## config.mk

```make
export PLATFORM = ihp-sg13g2
export DESIGN_NAME = vc_flit_sink
export DESIGN_NICKNAME = d
export VERILOG_FILES = /design/src/rtl/vc_flit_sink.sv
export SDC_FILE = /design/constraint.sdc
export NUM_CORES = 1
export LEC_CHECK = 0
export CAP_MARGIN = 20
export CORE_AREA = 18 18 85 137
export CTS_CLUSTER_DIAMETER = 30
export CTS_CLUSTER_SIZE = 4
export DETAILED_ROUTE_END_ITERATION = 16
export DIE_AREA = 0 0 103 155
export DONT_BUFFER_PORTS = 1
export GPL_TIMING_DRIVEN = 0
export PLACE_DENSITY = 0.79
export RECOVER_POWER = 50
export SYNTH_ARGS = -nofsm -noshare
export SYNTH_HDL_FRONTEND = slang
export SYNTH_SLANG_ARGS = --single-unit
```

## constraint.sdc

```tcl
create_clock -name clk -period 3.2 [get_ports clk]
set_input_delay 0.16 -clock clk [delete_from_list [all_inputs] [get_ports clk]]
set_output_delay 0.16 -clock clk [all_outputs]
set_load 0.005 [all_outputs]
```

## src/rtl/vc_flit_sink.sv

```systemverilog
// Per-VC flit sink: occupancy tracking, round-robin drain and credit return.
// Optional statistics counters are built when VC_FLIT_SINK_STATS_EN is defined.
module vc_flit_sink #(
  parameter int num_vcs = 4,
  parameter int buffer_size = 8,
  parameter int consume_period = 2,
  parameter int count_width = 32,
  localparam int vc_idx_width = (num_vcs > 1) ? $clog2(num_vcs) : 1,
  localparam int occ_width = $clog2(buffer_size + 1)
) (
  input  logic                    clk,
  input  logic                    reset,
  input  logic                    flit_valid,
  input  logic                    flit_head,
  input  logic                    flit_tail,
  input  logic [vc_idx_width-1:0] flit_vc,
  input  logic                    stall,
  output logic                    cred_valid,
  output logic [vc_idx_width-1:0] cred_vc,
  output logic                    error,
  output logic [count_width-1:0]  flit_count,
  output logic [count_width-1:0]  packet_count
);

  typedef enum logic {IDLE, BUSY} pkt_state_t;

  localparam logic [7:0] period_last = 8'(consume_period - 1);
  localparam logic [occ_width-1:0] occ_full = occ_width'(buffer_size);

  logic [occ_width-1:0]    occ [num_vcs];
  pkt_state_t              state [num_vcs];
  logic [7:0]              period_cnt;
  logic [vc_idx_width-1:0] last_vc;
  logic [vc_idx_width-1:0] sel_vc;
  logic                    found;
  logic                    opp;
  logic                    drain;
  logic                    overflow;
  logic                    accept;
  logic                    proto_err;

  assign opp = !stall && (period_cnt == period_last);

  // Search starts one past the last-served VC; only registered occupancy counts.
  always_comb begin
    int idx;
    idx = 0;
    found = 1'b0;
    sel_vc = last_vc;
    for (int i = 1; i <= num_vcs; i++) begin
      idx = int'(last_vc) + i;
      if (idx >= num_vcs) idx = idx - num_vcs;
      if (!found && occ[vc_idx_width'(idx)] != '0) begin
        found = 1'b1;
        sel_vc = vc_idx_width'(idx);
      end
    end
  end

  assign drain = opp && found;
  assign overflow = flit_valid && (occ[flit_vc] == occ_full) &&
                    !(drain && sel_vc == flit_vc);
  assign accept = flit_valid && !overflow;
  assign proto_err = flit_valid &&
                     ((state[flit_vc] == BUSY && flit_head) ||
                      (state[flit_vc] == IDLE && !flit_head));

  always_ff @(posedge clk or posedge reset) begin
    if (reset) begin
      for (int v = 0; v < num_vcs; v++) begin
        occ[v] <= '0;
        state[v] <= IDLE;
      end
      period_cnt <= '0;
      last_vc <= vc_idx_width'(num_vcs - 1);
      cred_valid <= 1'b0;
      cred_vc <= '0;
      error <= 1'b0;
    end else begin
      if (!stall)
        period_cnt <= (period_cnt == period_last) ? 8'd0 : period_cnt + 8'd1;
      for (int v = 0; v < num_vcs; v++) begin
        if (accept && flit_vc == vc_idx_width'(v) &&
            !(drain && sel_vc == vc_idx_width'(v)))
          occ[v] <= occ[v] + 1'b1;
        else if (drain && sel_vc == vc_idx_width'(v) &&
                 !(accept && flit_vc == vc_idx_width'(v)))
          occ[v] <= occ[v] - 1'b1;
      end
      if (flit_valid)
        state[flit_vc] <= flit_tail ? IDLE : BUSY;
      cred_valid <= drain;
      if (drain) begin
        cred_vc <= sel_vc;
        last_vc <= sel_vc;
      end
      if (overflow || proto_err)
        error <= 1'b1;
    end
  end

`ifdef VC_FLIT_SINK_STATS_EN
  logic [count_width-1:0] flit_cnt;
  logic [count_width-1:0] pkt_cnt;

  always_ff @(posedge clk or posedge reset) begin
    if (reset) begin
      flit_cnt <= '0;
      pkt_cnt <= '0;
    end else begin
      if (accept && !(&flit_cnt))
        flit_cnt <= flit_cnt + 1'b1;
      if (accept && flit_tail && !(&pkt_cnt))
        pkt_cnt <= pkt_cnt + 1'b1;
    end
  end

  assign flit_count = flit_cnt;
  assign packet_count = pkt_cnt;
`else
  assign flit_count = '0;
  assign packet_count = '0;
`endif

endmodule

```

Yosys cells after proc, flatten, opt, wreduce, memory -nomap -nowiden
Cells that the tools add are included.

Flip-flop bits (word level): 34. Logic and storage cells: 154. Output and inout port bits: 68.

Bitwise gates (word level): 6. Multiplexer cells: 43. $add $sub $neg: 17. Reductions and logical operators: 56. $lt $le $gt $ge: 10. Equality and inequality tests: 9.

Operators by type and width (number): 4-bit 2-to-1 mux (18); 4-bit binary-select mux with 2-bit select (5); 1-bit logical AND (29); 4-bit by 1-bit adder with 4-bit output, second input constant (4); 2-bit 2-to-1 mux (8); 4-bit nonzero test (4); 4-bit by 1-bit subtractor with 4-bit output, second input constant (4); 1-bit logical NOT (15); 2-bit by 3-bit >= comparator with 1-bit output, second input constant (4); 3-bit >= comparator, second input constant (4); 8-bit by 1-bit adder with 8-bit output, second input constant (1); 2-bit equality test, second input constant (4); 8-bit by 1-bit equality test with 1-bit output, second input constant (1); 1-bit 2-to-1 mux (8); 8-bit 2-to-1 mux (1); 2-bit NOT (4); 2-bit nonzero test (4); 2-bit by 1-bit subtractor with 2-bit output, second input constant (4); 2-bit by 2-bit adder with 3-bit output, second input constant (2); 2-bit by 3-bit adder with 4-bit output, second input constant (1); 4-bit bitwise mux (1); 2-bit by 1-bit equality test with 1-bit output, second input constant (2); 4-bit equality test, second input constant (1); 4-bit by 3-bit >= comparator with 1-bit output, second input constant (1); other kinds (9) (11).

Longest topological paths before layout
Gate-level depths: netlist (run 1).

Depth after elaboration: 29. Gate-level depth with buffers: 10. Mapped depth without buffers: 7.

Worst setup path before layout (run 1)
OpenSTA, ideal clock, no wires.

Path kind: register -> register. From: register occ[0] (netlist name). To: register occ[8] (netlist name). Data arrival time: 1352 ps. Data required time: 3077 ps. Library setup time: 123 ps. Buffers on the path: 1. Clock period less this slack: 1475 ps. Stages on the path, launching flop included: 8. Setup slack: 1725 ps. Path through: dfrbpq_1 buf_8 or4_1 a22oi_1 nand2_2 a221oi_1 mux2_1 xor2_1.

Longest elaborated chain between the ends: 24.

Ends and longest elaborated chain: start: declaration (line 30) `logic [occ_width-1:0] occ [num_vcs];`; start signal: indexed assignment (line 85) `occ[v] <= occ[v] + 1'b1;`; start signal: indexed assignment (line 88) `occ[v] <= occ[v] - 1'b1;`; 4-bit binary-select mux with 2-bit select (line 53) `if (!found && occ[vc_idx_width'(idx)] != '0) begin`; 4-bit 2-to-1 mux (implied by the code) (2 in a row) (line 53); 4-bit nonzero test (line 53); 1-bit 2-to-1 mux (line 53); 1-bit logical NOT (line 53); 1-bit logical AND (line 53); 1-bit 2-to-1 mux (line 53); 1-bit logical NOT (line 53); [... 7 more ...]; 1-bit logical NOT (line 62) `!(drain && sel_vc == flit_vc);`; 1-bit logical AND (line 61) `assign overflow = flit_valid && (occ[flit_vc] == occ_full) &&`; 1-bit logical NOT (line 63) `assign accept = flit_valid && !overflow;`; 1-bit logical AND (line 63); 1-bit logical AND (line 83, 87); 1-bit logical NOT (line 87) `!(accept && flit_vc == vc_idx_width'(v)))`; 1-bit logical AND (line 86) `else if (drain && sel_vc == vc_idx_width'(v) &&`; 2-bit nonzero test (no source line).

Several ways; a longest one is shown, not always the timed one. The select of a mux whose other input is x is not followed. A chain may end at the register's enable or synchronous reset.

Final worst setup path (run 1)
Ends and elaborated chain as after synthesis.

==> flow_summary.yaml, run 1 <==
status:
  status: "finished, final reports clean"
die:
  initial_core_util_pct: 57.0
  ios: 76
  die-width_um: 103
  rows: 31
  coreArea_um2: 7820
  die-area_um2: 16000
  die_h_um: 155
  tap_cells: 0
yosys:
  syn_area_per_cell_um2: 14.4
  synth_seq_cells: 34
  yosys.cell_types.count: 39
  synth_top_area_cell: "dfrbpq_1"
  syn_inst: 309
  yosysSeqAreaShare_pct: 37.4
  yosys.area.top_type_share_pct: 37.4
  syn_area_um2: 4460
  synth.area.top_cells: "dfrbpq_1, buf_1, a221oi_1"
  synth_ff_type: "dfrbpq_1"
  synth_warnings: 1
min_path:
  min_delay_worst_endpoint: "state[2]$_DFFE_PP0P_"
  min_path_cells: 1
  hold_path.class: "in2reg"
  min-delay-start: "flit_tail"
clocking:
  clkLatencyLatePin_ns: 0.23
  h-tree-depth: 3
  clk_pin_slew_ns: 0.04
  ctsLongestPathBuffers: 2
  cts_setup_buffers: 0
  cts_resized: 0
  cts_sinks: 34
  cts_tree: "done"
  cts_made_buffers: 9
  cts_root_buf: "buf_4"
  hold_buffers: 0
setup_path:
  worst_r2r_path_depth: 9
  critical_path_required_ns: 3.30
  crit_fanout: 8
  endpoint_kind: "register"
  start_kind: "register"
  r2r_end: "occ[8]$_DFFE_PP0P_"
  critPathKind: "reg2reg"
  reg2reg_from: "occ[0]$_DFFE_PP0P_"
  arrival_ns: 2.02
  r2r_setup_slack_ns: 1.28
placed_design:
  dp_slack_ns: 1.30
  port_buffers: 0
  dp_hpwl_mm: 7.48
  gp_congestion: 0.534
timing:
  max_freq_mhz: 522
  fin_skew_ns: 0.00561
  setup_tns_ns: 0
  maxSlewViolCount: 0
  setup_ws_ns: 1.28
  fin_crit_sh_pct: 59.9
  final-hold-violation-count: 0
  finalCriticalPeriod_ns: 1.92
  fanout_violations: 0
  finalSetupViolations: 0
  max_slew_margin_pct: 83.1
  rsz0062_at_grt: "false"
  worstMarginPinSlew_ns: 0.424
drt:
  dr_wl_metal4_um: 685
  drc_errors: 0
  wirelength_mm: 9.28
  drt-wirelength-per-cell_um: 23.0
  drtIter0Drc: 186
  drt-metal2-wl_mm: 5.21
  ant_nets: 0
  wl_metal3_mm: 3.37
  drtPass1Iterations: 4
  vias: 2328
  viasPerCell: 5.76
global_routing:
  grt_pass1_vias: 2220
  grt_use_total_pct: 8.45
  grt_antenna_before_repair: 0
  grt_pass1_wl_mm: 14.6
  grt_overflow: 0
  grt_max_degree: 9
pwr:
  peakVddDrop_v: 0.00222
  power_density_nw_per_um2: 326
  leakagePower_nw: 186
layout:
  diodes: 0
  layout_commonest_cell: "buf_1"
  areaGrowthSynthToFinish_pct: 16.9
  fin_nets: 408
  layout_common_cells: "buf_1, tielo, dfrbpq_1"
  drive_gt1_share_pct: 6.68
run:
  cap_violations: 0
-- sequential cells by signal, indices dropped and copies added (netlist names) --
| name | count |
|---|---|
| period_cnt | 8 |
| occ | 16 |
| state | 4 |
| last_vc | 2 |
| error | 1 |
| cred_vc | 2 |
| cred_valid | 1 |
-- cell type report --
type | instances | area (um^2)
Timing Repair Buffer | 17 | 132
Sequential cell | 34 | 1670
Clock buffer | 9 | 131
Buffer | 78 | 619
Fill cell | 398 | 2610
Inverter | 8 | 45.4
Tie cell | 64 | 464
Clock inverter | 6 | 32.7
Multi-Input combinational cell | 188 | 2120
-- through the flow --
stage                     std cells  hold slack [ns]  power (mW)  instance area [um^2]  utilization, %
after CTS                       403          0.00840        1.69                  5190            66.4
after floorplan                 372            0.241        1.33                  4920               -
after detailed placement        388            0.253        1.48                  5030            64.4
final                           404           0.0182        1.70                  5210            66.7
after global routing            404          0.00415        1.80                  5210            66.7
after global placement          372            0.250        1.44                  4920            62.9
-- power breakdown --
group          total [mW]  internal [mW]  switching [mW]
clock               0.215          0.109           0.107
combinational       0.555          0.250           0.304
sequential          0.928          0.804           0.124
-- per-layer routing --
| layer | vias up | share of wire (%) | track usage (%) |
|---|---|---|---|
| Metal5 | - | 0.15 | 0 |
| Metal4 | 2 | 7.4 | 0.217 |
| Metal1 | 1192 | - | - |
| Metal2 | 1033 | 56 | 25.6 |
| Metal3 | 101 | 36 | 10.2 |
-- worst max-delay path by stage --
stage | start | endpoint | slack (ns) | depth (start not counted)
after global placement | occ[8]$_DFFE_PP0P_ | occ[5]$_DFFE_PP0P_ | 1.50 | 8
after CTS | occ[0]$_DFFE_PP0P_ | occ[8]$_DFFE_PP0P_ | 1.28 | 9
final | occ[0]$_DFFE_PP0P_ | occ[8]$_DFFE_PP0P_ | 1.28 | 9
after floorplan | occ[0]$_DFFE_PP0P_ | occ[8]$_DFFE_PP0P_ | 1.72 | 7
after global routing | occ[0]$_DFFE_PP0P_ | occ[8]$_DFFE_PP0P_ | 1.17 | 9
after detailed placement | occ[0]$_DFFE_PP0P_ | occ[8]$_DFFE_PP0P_ | 1.30 | 9
-- worst max-delay path, cell delays in order, from the launching register on --
cell	delay [ns]
dfrbpq_1	0.20
buf_8	0.09
buf_1	0.13
or4_1	0.26
a22oi_1	0.16
nand2_2	0.08
buf_1	0.14
a221oi_1	0.39
mux2_1	0.25
xor2_1	0.10
-- synth_stat cells, types with 2 or more instances --
cell type / instances
nand4_1: 6
xnor2_1: 10
nand2_1: 20
dfrbpq_1: 34
nor3_1: 6
or2_1: 5
and3_1: 16
a21oi_1: 19
mux2_1: 4
or3_1: 2
and4_1: 4
or3_2: 2
nor4_2: 3
inv_1: 7
buf_1: 71
buf_2: 3
nand3b_1: 2
o21ai_1: 16
nand2b_1: 3
xor2_1: 3
and2_1: 9
a22oi_1: 5
a21o_1: 6
nor2b_1: 2
nor4_1: 8
buf_8: 2
or4_1: 2
a221oi_1: 15
nor2_1: 5
buf_4: 2
nand3_1: 9
-- cell families after synthesis --
group,count (synthesis),synth area share (%)
AO/OA/AOI/OAI,61,14.9
XOR/XNOR,13,4.23
buffers and inverters,86,14.9
flip-flops,34,37.4
multiplexers,6,2.93
other,1,0.163
AND/OR/NAND/NOR,108,25.5
No activity file was read; power rests on OpenSTA's default activity.
==> run 2: changes to the inputs <==
--- a/config.mk
+++ b/config.mk
@@ -6,14 +6,14 @@
 export NUM_CORES = 1
 export LEC_CHECK = 0
 export CAP_MARGIN = 20
-export CORE_AREA = 18 18 85 137
+export CORE_AREA = 18 18 86 139
 export CTS_CLUSTER_DIAMETER = 30
 export CTS_CLUSTER_SIZE = 4
 export DETAILED_ROUTE_END_ITERATION = 16
-export DIE_AREA = 0 0 103 155
+export DIE_AREA = 0 0 104 157
 export DONT_BUFFER_PORTS = 1
 export GPL_TIMING_DRIVEN = 0
-export PLACE_DENSITY = 0.79
+export PLACE_DENSITY = 0.8
 export RECOVER_POWER = 50
 export SYNTH_ARGS = -nofsm -noshare
 export SYNTH_HDL_FRONTEND = slang
==> constraint.sdc (replaced) <==
create_clock -name clk -period 1.7 [get_ports clk]
set_input_delay 0.085 -clock clk [delete_from_list [all_inputs] [get_ports clk]]
set_output_delay 0.085 -clock clk [all_outputs]
set_load 0.005 [all_outputs]
==> flow_summary.yaml, run 2 (same netlist as run 1, synthesis figures left out) <==
setup_path:
  arrival_ns: 1.72
  start_kind: "register"
  endpoint_kind: "register"
  critPathKind: "reg2reg"
  critical_path_required_ns: 1.80
  crit_fanout: 8
die:
  coreArea_um2: 7930
  initial_core_util_pct: 56.2
  ios: 76
  die-area_um2: 16300
  rows: 31
  die-width_um: 104
  die_h_um: 157
  tap_cells: 0
run:
  cap_violations: 0
drt:
  vias: 2414
  drtPass1Iterations: 4
  viasPerCell: 5.83
  drtIter0Drc: 224
  top_layer: "Metal5"
  wirelength_mm: 9.71
  dr_wl_metal4_um: 981
  drc_errors: 0
  wl_metal3_mm: 3.52
  drt-metal2-wl_mm: 5.19
  ant_nets: 0
  drt-wirelength-per-cell_um: 23.4
timing:
  finalSetupViolations: 0
  worstMarginPinSlew_ns: 0.292
  hold-worst-slack_ns: 0.00826
  finalCriticalPeriod_ns: 1.63
  fanout_violations: 0
  fin_crit_sh_pct: 95.7
  max_slew_margin_pct: 88.3
  fin_skew_ns: 0.00666
  final-hold-violation-count: 0
  maxSlewViolCount: 0
  max_freq_mhz: 614
  rsz0062_at_grt: "true"
clocking:
  cts_root_buf: "buf_4"
  ctsLongestPathBuffers: 2
  cts_sinks: 34
  cts_tree: "done"
  cts_made_buffers: 9
  clkLatencyLatePin_ns: 0.23
  clk_pin_slew_ns: 0.04
  h-tree-depth: 3
placed_design:
  dp_hpwl_mm: 7.67
  port_buffers: 0
  gp_congestion: 0.565
layout:
  biggestRegsByFlops: "occ (16), period_cnt (8), state (4)"
  drive_gt1_share_pct: 11.4
  layout_commonest_cell: "buf_1"
  diodes: 0
  fin_nets: 418
  areaGrowthSynthToFinish_pct: 21.7
  largest_register_ffs: 16
  layout_common_cells: "buf_1, tielo, dfrbpq_1"
  post-route-util_pct: 68.4
  regMostFlops: "occ"
pwr:
  peakVddDrop_v: 0.00865
  power_density_nw_per_um2: 615
  leakagePower_nw: 186
global_routing:
  grt_pass1_wl_mm: 15.1
  grt_overflow: 0
  grt_antenna_before_repair: 0
  grt_pass1_vias: 2283
  grt_use_total_pct: 8.64
  grt_max_degree: 9
status:
  status: "finished, final reports clean"
min_path:
  hold_path.class: "in2reg"
## run 2: layout make-up
class / instances / area [um^2]
flip-flops and latches: 34 / 1670
clock buffers: 9 / 131
tie cells: 64 / 464
inverters: 8 / 47.2
repair buffers: 28 / 296
multi-input cells: 188 / 2140
clock inverters: 6 / 32.7
fillers: 384 / 2500
plain buffers: 77 / 642
## run 2: worst max-delay path: stages, from the launching register on
cell and delay, ns:
dfrbpq_1 0.19, nor2b_1 0.20, and3_1 0.19, nand2_2 0.10, buf_1 0.12, buf_2 0.14
nor4_1 0.28, a21oi_1 0.14, a221oi_1 0.14
## run 2: worst paths after layout
kind                                              to  slack, ns                      start  depth (start not counted)
hold / removal                     error$_DFFE_PP0P_      0.008                 flit_valid                          2
min in group asynchronous  period_cnt[7]$_DFFE_PP0N_       0.04                      reset                          1
max in group asynchronous        occ[11]$_DFFE_PP0P_       1.08                      reset                          3
setup reg to reg                  occ[2]$_DFFE_PP0P_       0.07  period_cnt[0]$_DFFE_PP0N_                          8
hold reg to reg            period_cnt[0]$_DFFE_PP0N_       0.29  period_cnt[0]$_DFFE_PP0N_                          1
setup / recovery                  occ[2]$_DFFE_PP0P_       0.07  period_cnt[0]$_DFFE_PP0N_                          8
## run 2: power breakdown
part | total [mW] | switching, mW | internal, mW
combinational | 1.18 | 0.607 | 0.568
sequential | 1.75 | 0.236 | 1.52
clock | 0.410 | 0.205 | 0.204
## run 2: repair_timing
item                       in CTS  in global routing
setup buffers                   3                  6
hold buffers                    3                  0
setup endpoints to repair      16                 16
pin swaps                       7                 10
hold endpoints to repair        6                  0
resized for setup               8                 20
## run 2: through the flow
step                cells  setup TNS [ns]  power (mW)  setup slack (ns)  instance area, um^2
floorplan             372               0        2.50             0.225                 4920
global placement      372               0        2.70           0.00604                 4920
detailed placement    388           -2.37        2.78            -0.224                 5030
CTS                   409               0        3.22           0.00341                 5300
global route          414          -0.121        3.53           -0.0648                 5430
finish                414               0        3.34            0.0725                 5430
## run 2: layer usage
layer	global-route usage [%]	vias up
Metal4	0.576	5
Metal5	0	-
Metal2	25.8	1055
Metal1	-	1219
Metal3	10.4	135
==> run 3: changes to the inputs <==
--- a/config.mk
+++ b/config.mk
@@ -6,14 +6,14 @@
 export NUM_CORES = 1
 export LEC_CHECK = 0
 export CAP_MARGIN = 20
-export CORE_AREA = 18 18 86 139
+export CORE_AREA = 18 18 85 137
 export CTS_CLUSTER_DIAMETER = 30
 export CTS_CLUSTER_SIZE = 4
 export DETAILED_ROUTE_END_ITERATION = 16
-export DIE_AREA = 0 0 104 157
+export DIE_AREA = 0 0 103 155
 export DONT_BUFFER_PORTS = 1
 export GPL_TIMING_DRIVEN = 0
-export PLACE_DENSITY = 0.8
+export PLACE_DENSITY = 0.79
 export RECOVER_POWER = 50
 export SYNTH_ARGS = -nofsm -noshare
 export SYNTH_HDL_FRONTEND = slang
==> constraint.sdc (replaced) <==
create_clock -name clk -period 1.9 [get_ports clk]
set_input_delay 0.095 -clock clk [delete_from_list [all_inputs] [get_ports clk]]
set_output_delay 0.095 -clock clk [all_outputs]
set_load 0.005 [all_outputs]
==> flow_summary.yaml, run 3 (same netlist as run 1, synthesis figures left out) <==
drt:
  dr_wl_metal4_um: 652
  drt-wirelength-per-cell_um: 22.9
  vias: 2368
  drtPass1Iterations: 4
  drt-metal2-wl_mm: 5.34
  drtIter0Drc: 160
  ant_nets: 0
  drc_errors: 0
  wirelength_mm: 9.40
  viasPerCell: 5.78
  wl_metal3_mm: 3.41
pwr:
  p_clk_share_pct: 12.6
  leakagePower_nw: 182
  combPwrFrac_pct: 33.1
  power_density_nw_per_um2: 545
  peakVddDrop_v: 0.00374
  power_frac_seq_pct: 54.3
  p_sw_share_pct: 31.7
  internal-power_mw: 1.97
  switchingPower_uw: 915
die:
  tap_cells: 0
  rows: 31
  coreArea_um2: 7820
  ios: 76
  die_h_um: 155
  die-area_um2: 16000
  initial_core_util_pct: 57.0
  die-width_um: 103
layout:
  fin_nets: 414
  diodes: 0
  drive_gt1_share_pct: 7.80
  post-route-util_pct: 67.7
  layout_commonest_cell: "buf_1"
  regMostFlops: "occ"
  areaGrowthSynthToFinish_pct: 18.7
  multi_input_area_um2: 2140
  fillCellCount: 393
  largest_register_ffs: 16
  layout_common_cells: "buf_1, tielo, dfrbpq_1"
  biggestRegsByFlops: "occ (16), period_cnt (8), state (4)"
  register_area_um2: 1670
timing:
  fin_crit_sh_pct: 93.6
  finalSetupViolations: 0
  finalCriticalPeriod_ns: 1.78
  fanout_violations: 0
  maxSlewViolCount: 0
  rsz0062_at_grt: "false"
  fin_skew_ns: 0.00634
  max_freq_mhz: 562
  setup_tns_ns: 0
  worstMarginPinSlew_ns: 0.315
  hold-worst-slack_ns: 0.0600
  max_slew_margin_pct: 87.4
  final-hold-violation-count: 0
  setup_ws_ns: 0.121
placed_design:
  dp_hpwl_mm: 7.48
  port_buffers: 0
  dp_slack_ns: -0.00457
  gp_congestion: 0.534
setup_path:
  arrival_ns: 1.85
  start_kind: "register"
  critical_path_required_ns: 1.98
  critPathKind: "reg2reg"
  crit_fanout: 8
  endpoint_kind: "register"
global_routing:
  grt_max_degree: 9
  grt_use_total_pct: 8.51
  grt_pass1_wl_mm: 14.7
  grt_overflow: 0
  grt_pass1_vias: 2240
  grt_antenna_before_repair: 0
clocking:
  cts_sinks: 34
  h-tree-depth: 3
  ctsLongestPathBuffers: 2
  cts_made_buffers: 9
  clkLatencyLatePin_ns: 0.22
  cts_tree: "done"
  clk_pin_slew_ns: 0.04
  cts_root_buf: "buf_4"
status:
  status: "finished, final reports clean"
min_path:
  hold_path.class: "in2async"
run:
  cap_violations: 0
run 3: changes by cell type in the layout (fill, tap and decap cells not counted), sizes merged:
| cell | change |
|---|---|
| buf | -4 |
run 3: worst max-delay path: stages, from the launching register on:
cell and delay [ns]:
dfrbpq_1 0.20, buf_8 0.09, buf_1 0.13, or4_1 0.26
a22oi_1 0.13, or2_1 0.11, and4_1 0.15, buf_2 0.12
buf_2 0.11, buf_2 0.12, a21oi_1 0.08, a221oi_1 0.13
run 3: area by class of cell:
cell class                      instances  share of cell area, %
Timing Repair Buffer                   23                   3.77
Clock inverter                          6                  0.617
Buffer                                 78                   11.7
Clock buffer                            9                   2.47
Inverter                                8                  0.857
Tie cell                               64                   8.78
Sequential cell                        34                   31.5
Multi-Input combinational cell        188                   40.3
run 3: layer usage:
metal | GRT usage (%) | share of wire [%] | vias to the layer above
Metal5 | 0 | 0 | -
Metal3 | 10.2 | 36 | 82
Metal4 | 0.217 | 6.9 | 0
Metal1 | - | - | 1203
Metal2 | 25.9 | 57 | 1083
run 3: stage by stage:
step	cells	area (um^2)	total power [mW]
2_1_floorplan	372	4920	2.23
3_3_place_gp	372	4920	2.42
3_5_place_dp	388	5030	2.49
4_1_cts	407	5250	2.86
5_1_grt	410	5290	3.06
6_report	410	5290	2.88
run 3: power groups by stage:
stage | logic [mW] | clock network [mW] | registers, mW
6_report | 0.954 | 0.365 | 1.57
5_1_grt | 1.06 | 0.396 | 1.60
4_1_cts | 0.923 | 0.369 | 1.56
3_5_place_dp | 0.912 | 0 | 1.58
3_3_place_gp | 0.857 | 0 | 1.57
2_1_floorplan | 0.721 | 0 | 1.51
run 3: path summary, 6_finish.rpt:
kind,depth (start not counted),end,start,slack [ns]
max,11,occ[13]$_DFFE_PP0P_,occ[0]$_DFFE_PP0P_,0.12
min,1,period_cnt[7]$_DFFE_PP0N_,reset,0.06
max reg2reg,11,occ[13]$_DFFE_PP0P_,occ[0]$_DFFE_PP0P_,0.12
min reg2reg,1,period_cnt[0]$_DFFE_PP0N_,period_cnt[0]$_DFFE_PP0N_,0.28
max in group asynchronous,3,state[1]$_DFFE_PP0P_,reset,1.27
min in group clk,2,state[2]$_DFFE_PP0P_,flit_vc[0],0.06
run 3: what timing repair did:
action,4_1_cts,5_1_grt
hold endpoints to repair,6,0
setup buffers,1,3
hold buffers,3,0
endpoints found under the setup margin,3,11
gates resized for setup,0,4
pin swaps,1,2
